## config.mk

```make
export PLATFORM = ihp-sg13g2
export DESIGN_NAME = score_collector
export DESIGN_NICKNAME = d
export VERILOG_FILES = /design/src/rtl/score_collector.sv
export SDC_FILE = /design/constraint.sdc
export NUM_CORES = 2
export LEC_CHECK = 0
export BUFFER_PORTS_ARGS = -buffer_cell sg13g2_buf_2
export CAP_MARGIN = 25
export CORE_MARGIN = 22
export CORE_UTILIZATION = 29
export CTS_CLUSTER_SIZE = 4
export DETAILED_ROUTE_END_ITERATION = 12
export PLACE_DENSITY = 0.45
export SYNTH_ARGS = -nofsm -noshare
export SYNTH_HDL_FRONTEND = slang
export SYNTH_SLANG_ARGS = --single-unit
```

## constraint.sdc

```tcl
create_clock -name clk -period 2.96 [get_ports clk]
set_clock_uncertainty 0.2 [all_clocks]
set_input_delay 0.296 -clock clk [delete_from_list [all_inputs] [get_ports clk]]
set_output_delay 0.296 -clock clk [all_outputs]
set_load 0.005 [all_outputs]
```

## src/rtl/score_collector.sv

```systemverilog
// -----------------------------------------------------------------------------
// score_collector
//
// Collects the ten class scores of one frame from a valid/ready stream. It
// tracks the running argmax while collecting, then presents the whole frame
// with its maximum to the softmax stage until the consumer takes it.
//
// Ports
//   clk          rising-edge clock
//   rst          synchronous, active-high reset
//   in_valid     in_score / in_last valid this cycle
//   in_ready     collector accepts a score this cycle (COLLECT and not in reset)
//   in_score     signed class score, classes arrive in order 0..9
//   in_last      marks the 10th score of a frame
//   scores_out   buffered scores, entry i is class i (meaningful while out_valid)
//   out_valid    complete frame presented
//   out_ready    downstream consumes the presented frame
//   max_index    argmax class of the presented frame (ties -> lowest index)
//   max_value    maximum score of the presented frame
//   frame_err    one-cycle pulse after a badly framed score sequence
//   frame_count  number of frames handed off, wraps at 16 bits
// -----------------------------------------------------------------------------
module score_collector #(
  parameter  int LAYER2_BITS = 61,
  localparam int W           = LAYER2_BITS + 25
) (
  input  logic                 clk,
  input  logic                 rst,
  input  logic                 in_valid,
  output logic                 in_ready,
  input  logic signed [W-1:0]  in_score,
  input  logic                 in_last,
  output logic [9:0][W-1:0]    scores_out,
  output logic                 out_valid,
  input  logic                 out_ready,
  output logic [3:0]           max_index,
  output logic signed [W-1:0]  max_value,
  output logic                 frame_err,
  output logic [15:0]          frame_count
);

  typedef enum logic {
    COLLECT = 1'b0,
    PRESENT = 1'b1
  } state_e;

  localparam logic [3:0] LAST_CNT = 4'd9;

  state_e                state_q, state_d;
  logic [3:0]            cnt_q, cnt_d;
  logic [9:0][W-1:0]     scores_q, scores_d;
  logic [3:0]            max_idx_q, max_idx_d;
  logic signed [W-1:0]   max_val_q, max_val_d;
  logic                  frame_err_q, frame_err_d;
  logic [15:0]           frame_count_q, frame_count_d;

  logic accept;

  // Gating with rst keeps the producer stalled during the reset cycle itself.
  assign in_ready = (state_q == COLLECT) && !rst;
  assign accept   = in_valid && in_ready;

  always_comb begin
    // NOTE: every comb output gets a default first so no path infers a latch.
    state_d       = state_q;
    cnt_d         = cnt_q;
    scores_d      = scores_q;
    max_idx_d     = max_idx_q;
    max_val_d     = max_val_q;
    frame_err_d   = 1'b0;
    frame_count_d = frame_count_q;

    unique case (state_q)
      COLLECT: begin
        if (accept) begin
          scores_d[cnt_q] = in_score;
          // First score seeds the running max; later ones replace it only when
          // strictly larger, so ties keep the lower class index.
          if (cnt_q == 4'd0 || in_score > max_val_q) begin
            max_val_d = in_score;
            max_idx_d = cnt_q;
          end

          if (in_last && cnt_q == LAST_CNT) begin
            state_d = PRESENT;
            cnt_d   = 4'd0;
          end else if (in_last || cnt_q == LAST_CNT) begin
            // in_last and the 10th slot disagree: drop the frame and resync.
            frame_err_d = 1'b1;
            cnt_d       = 4'd0;
          end else begin
            cnt_d = cnt_q + 4'd1;
          end
        end
      end

      PRESENT: begin
        if (out_ready) begin
          state_d       = COLLECT;
          cnt_d         = 4'd0;
          frame_count_d = frame_count_q + 16'd1;
        end
      end

      default: state_d = COLLECT;
    endcase
  end

  // NOTE: sequential state uses non-blocking assignments so every flop samples
  // the pre-edge values of the others.
  always_ff @(posedge clk) begin
    if (rst) begin
      state_q       <= COLLECT;
      cnt_q         <= 4'd0;
      // NOTE: the score buffer is reset too, because consumers expect zeroed
      // entries after reset; it is small enough to live in flops.
      scores_q      <= '0;
      max_idx_q     <= 4'd0;
      max_val_q     <= '0;
      frame_err_q   <= 1'b0;
      frame_count_q <= 16'd0;
    end else begin
      state_q       <= state_d;
      cnt_q         <= cnt_d;
      scores_q      <= scores_d;
      max_idx_q     <= max_idx_d;
      max_val_q     <= max_val_d;
      frame_err_q   <= frame_err_d;
      frame_count_q <= frame_count_d;
    end
  end

  assign scores_out  = scores_q;
  assign out_valid   = (state_q == PRESENT);
  assign max_index   = max_idx_q;
  assign max_value   = max_val_q;
  assign frame_err   = frame_err_q;
  assign frame_count = frame_count_q;

endmodule

```

# Word level (Yosys, flattened, before mapping)
# Cells that the tools add are included.
# W data, S select, Z words.
dict set report op_classes {
  n_reduce_logical 13
  magnitude_cmp 3
  n_bitwise 2
  muxes 13
  addsub 2
  n_eq_ne 3
}
# cell n
set ops {}
lappend ops {{$bwmux W860} 1}
lappend ops {{$demux W86 S4} 1}
lappend ops {{$gt A86 B86 Y1} 1}
lappend ops {{$mux W86} 1}
lappend ops {{$add A16 B1 Y16 const B} 1}
lappend ops {{$mux W4} 4}
lappend ops {{$pmux W4 S2} 1}
lappend ops {{$reduce_and A2 Y1} 3}
lappend ops {{$lt A4 B5 Y1 const B} 1}
lappend ops {{$add A4 B1 Y4 const B} 1}
lappend ops {{$eq A4 B4 Y1 const B} 1}
lappend ops {{$ge A4 B1 Y1 const B} 1}
lappend ops {{$logic_and A1 B1 Y1} 4}
lappend ops {{$logic_not A4 Y1} 1}
lappend ops {{$mux W1} 4}
lappend ops {{$ne A2 B2 Y1 const B} 2}
lappend ops {{$reduce_or A4 Y1} 1}
lappend ops {{$reduce_and A3 Y1} 1}
lappend ops {{$logic_or A1 B1 Y1} 2}
lappend ops {{$not A1 Y1} 2}
lappend ops {{$pmux W1 S2} 1}
lappend ops {{$logic_not A1 Y1} 1}
dict set report word_totals {
  ff_bits 972
  wordCells 52
  out_inout_bits 969
}

# Logic depth before layout (Yosys ltp)
dict set report logic_depth {
  depth_word 6
  ltp_mapped 16
}

# Least setup slack after synthesis
# Ideal clock, no wire load.
dict set report synth_timing {
  path_kind {input to register}
  from {in in_score[77]}
  to {reg max_val_q[55] (netlist: max_value[55])}
  setup_ps 118
  path_buffers 6
  path_slack_ps 785
  path_stages 15
  arrival_ps 1857
  cell_sequence {buf_2 > nor2b_1 > nor4_1 > nand4_1 > nor3_2 > and4_1 > buf_8 > nor3_2 > a221oi_1 > buf_2 > a21oi_2 > buf_8 > buf_16 > buf_16 > mux2_1}
}
dict set report synth_via {
  elab_chain_cells 3
}
# element line
set synth_rtl {}
lappend synth_rtl {{start, declared} 31} ;# input logic signed [W-1:0] in_score,
lappend synth_rtl {{$gt A86 B86 Y1} 79} ;# if (cnt_q == 4'd0 || in_score > max_val_q) begin
lappend synth_rtl {{$logic_or A1 B1 Y1} 79}
lappend synth_rtl {{$reduce_and A3 Y1 (no source line)} n/a}
lappend synth_rtl {{end signal, assigned} 127} ;# max_val_q <= max_val_d;
lappend synth_rtl {{end, declared} 53} ;# logic signed [W-1:0] max_val_q, max_val_d;
# No other way between the ends.
# A chain may end at the register's enable or synchronous reset.

# Worst setup path after layout
dict set report layout_timing {
  from {in in_score[38]}
  to {reg max_val_q[23] (netlist: max_value[23])}
}
# Same word-level chain as after synthesis.

==> impl_metrics.csv <==
group,metric,value,unit
outcome,status,"finished, violations left",
outcome,violations,"fanout limit",
clocking,cts_resized,0,
finish,syn2layout_area_growth,43.3,%
sta,fin_setup_tns,0,ps
finish,drive_above_1_share,0.203,
power_and_ir_drop,p_seq_frac,0.430,
sta,fanout_violations,1,
synth,yosysTopAreaCell,"dfrbpq_1",
sta,hold_violations,0,
floorplan,die_w,567,um
global_routing,grt_antenna_before_repair,1,
min_path,hold_path.class,"flip-flop to flip-flop",
power_and_ir_drop,ir_worst_vdd,15.6,mV
critical_path,worstSetupPathType,"input pin to flip-flop",
critical_path,ff2ff_setup_slack,460,ps
sta,rsz0062_at_grt,"no",
sta,finalCritPeriodShare,0.902,
placement,place_area,96800,um^2
synth,synth_area_per_cell,16.7,um^2
critical_path,reg2reg_to,"max_value[23]",
critical_path,start_kind,"input pin",
synth,synth_cell_types,39,
clocking,cts.sinks,972,
critical_path,worst-path-max-fanout,8,
sta,tightestPinTransition,603,ps
finish,antenna_cells,0,
finish,final_cell_mix,"nand2_1 (1745), buf_2 (1112), dfrbpq_1 (972), tiehi (972), a21oi_1 (878)",
drt,vias,39800,
global_routing,grt_use_total,0.113,
clocking,clk_latency,440,ps
drt,drt_pre_antenna_iters,4,
critical_path,arrival,2780,ps
clocking,cts_root_buf,"buf_16",
run,maxCapViolations,0,
sta,final.min_clock_period,2670,ps
placement,portBuffers,1059,
floorplan,coreArea,272000,um^2
finish,nets,7396,
synth,synth_area,79300,um^2
finish,layout_commonest_cell,"nand2_1",
clocking,clk_pin_slew_worst_paths,20,ps
drt,postRouteAntennaNets,0,
power_and_ir_drop,combPwrFrac,0.039,
drt,vias_per_cell,5.44,
global_routing,grt_pass1_vias,41600,
clocking,cts_buffers,324,
power_and_ir_drop,p_sw,7.22,mW
floorplan,rows,138,
power_and_ir_drop,switching_share,0.170,
synth,yosysWarnings,1,
floorplan,start_util,0.291,
floorplan,die_h,567,um
critical_path,worstRegToRegCells,11,
critical_path,cp.required,3070,ps
sta,max_freq,0.375,GHz
placement,hpwl,233,mm
floorplan,die_area,321000,um^2
critical_path,endpoint,"max_value[23]",
floorplan,io_pins,1060,
synth,synthTopCellsByArea,"dfrbpq_1 (60%), nand2_1 (16%), a21oi_1 (10%)",
sta,finalSetupViolations,0,
synth,synth_seq_cells,972,
critical_path,r2r-start,"max_value[15]",
clocking,cts.htree.levels,6,
power_and_ir_drop,internal_power,35.2,mW
drt,wire_per_inst,39.7,um
drt,drt_iter0_drc,1907,
drt,drc_errors,0,
global_routing,overflow,0,
power_and_ir_drop,power_density,374,nW/um^2
drt,routed_wl,291,mm
clocking,cts_tree,"built",
critical_path,cp-end-kind,"flip-flop",
sta,slew_headroom,0.760,
critical_path,cp-startpoint,"in_score[38]",
synth,synthCells,4735,
clocking,clockBufferDepth,4,
floorplan,tap-cell-count,0,
global_routing,grt_max_degree,17,
placement,gp_congestion,0.622,
synth,ys_seq_area_frac,0.601,
global_routing,grt_pass1_wl,394,mm
power_and_ir_drop,cellLeakagePower,10700,nW
sta,slew_violations,0,
finish,final_area,114000,um^2
power_and_ir_drop,clock_power_share,0.532,
synth,yosys.area.top_type_share,0.601,
logic make-up (layout without fill, tap and decap cells):
group | Yosys count | after routing | synth area share
muxes | 88 | 88 | 0.0201
DFF | 972 | 972 | 0.601
other | 1 | 972 | 0.0000916
AOI/OAI and AO/OA | 945 | 945 | 0.110
xor gates and xnor gates | 61 | 61 | 0.0112
and+or+nand+nor | 2108 | 2108 | 0.202
buffers and inverters | 560 | 2170 | 0.0557
worst min path at each step:
stage                    start         endpoint  slack, ps  cells after the start
6_report       scores_out[279]  scores_out[279]         90                      2
5_1_grt               in_valid         cnt_q[0]         50                      5
3_5_place_dp   scores_out[478]  scores_out[478]         90                      2
3_3_place_gp   scores_out[280]  scores_out[280]         90                      2
2_1_floorplan  scores_out[113]  scores_out[113]         90                      2
4_1_cts               in_valid         cnt_q[0]          4                      5
state kept, by name (all words and copies together) (netlist names):
register	count
frame_count	16
scores_out	860
cnt_q	4
max_value	86
frame_err	1
out_valid	1
max_index	4
synthesized netlist by cell type:
cell type	n
nor2_2	1
and3_2	1
buf_2	69
inv_4	1
nor4_2	1
dfrbpq_1	972
nand2b_1	64
nand4_1	21
nor3_1	18
a22oi_1	10
and4_1	5
nor3_2	2
buf_1	429
inv_1	46
or3_1	3
a21oi_1	878
xor2_1	21
a21oi_2	1
xnor2_1	40
buf_8	9
buf_16	4
nor2b_1	109
and2_1	10
o21ai_1	31
nand3b_1	4
nor2_1	73
nand3_1	22
or4_1	3
or2_1	4
nor4_1	17
tiehi	1
buf_4	1
a21o_1	9
a221oi_1	16
nand2_2	1
nand2_1	1745
inv_2	1
mux2_1	88
and3_1	4
final cells by class:
type | instances | area, um^2
Timing Repair Buffer | 1785 | 16100
Multi-Input combinational cell | 3202 | 27200
Fill cell | 16800 | 159000
Sequential cell | 972 | 47600
Inverter | 48 | 269
Tie cell | 972 | 7050
Clock buffer | 337 | 15300
power by group through the flow:
stage	registers (mW)	clock network, mW	logic (mW)
6_report	18.2	22.6	1.64
5_1_grt	18.2	23.3	1.81
4_1_cts	18.2	22.7	1.64
3_5_place_dp	18.3	0	1.56
3_3_place_gp	18.3	0	1.57
2_1_floorplan	18.3	0	0.878
worst max-delay path: stages:
cell	delay [ps]
dlygate4sd3_1	390
buf_2	140
nand2b_1	110
a221oi_1	140
o21ai_1	90
a221oi_1	130
buf_1	160
nand4_1	210
a221oi_1	240
buf_8	130
nand3_1	120
a21oi_2	130
buf_4	180
buf_4	150
mux2_1	170
stage by stage:
stage	instances	hold WS (ps)	total power [mW]	util	setup WS, ps
after floorplan	5706	85.2	19.2	-	785
after global placement	6890	86.1	19.9	0.355	60.9
after detailed placement	6890	89.3	19.9	0.355	117
after CTS	7316	4.38	42.5	0.417	262
after global routing	7316	54.9	43.4	0.417	105
final	7316	90.9	42.4	0.417	291
layer usage:
metal | vias up | GRT usage | wire length, um
Metal1 | 20300 | - | -
Metal2 | 19000 | 0.253 | 143000
Metal3 | 457 | 0.202 | 143000
Metal4 | 8 | 0.00292 | 5090
Metal5 | - | 0.000409 | 356
timing repair:
action                                 CTS  global route
endpoints found under the hold margin  389             0
hold buffers                            89             0
setup buffers                            0             0
No activity file was read; power rests on OpenSTA's default activity.
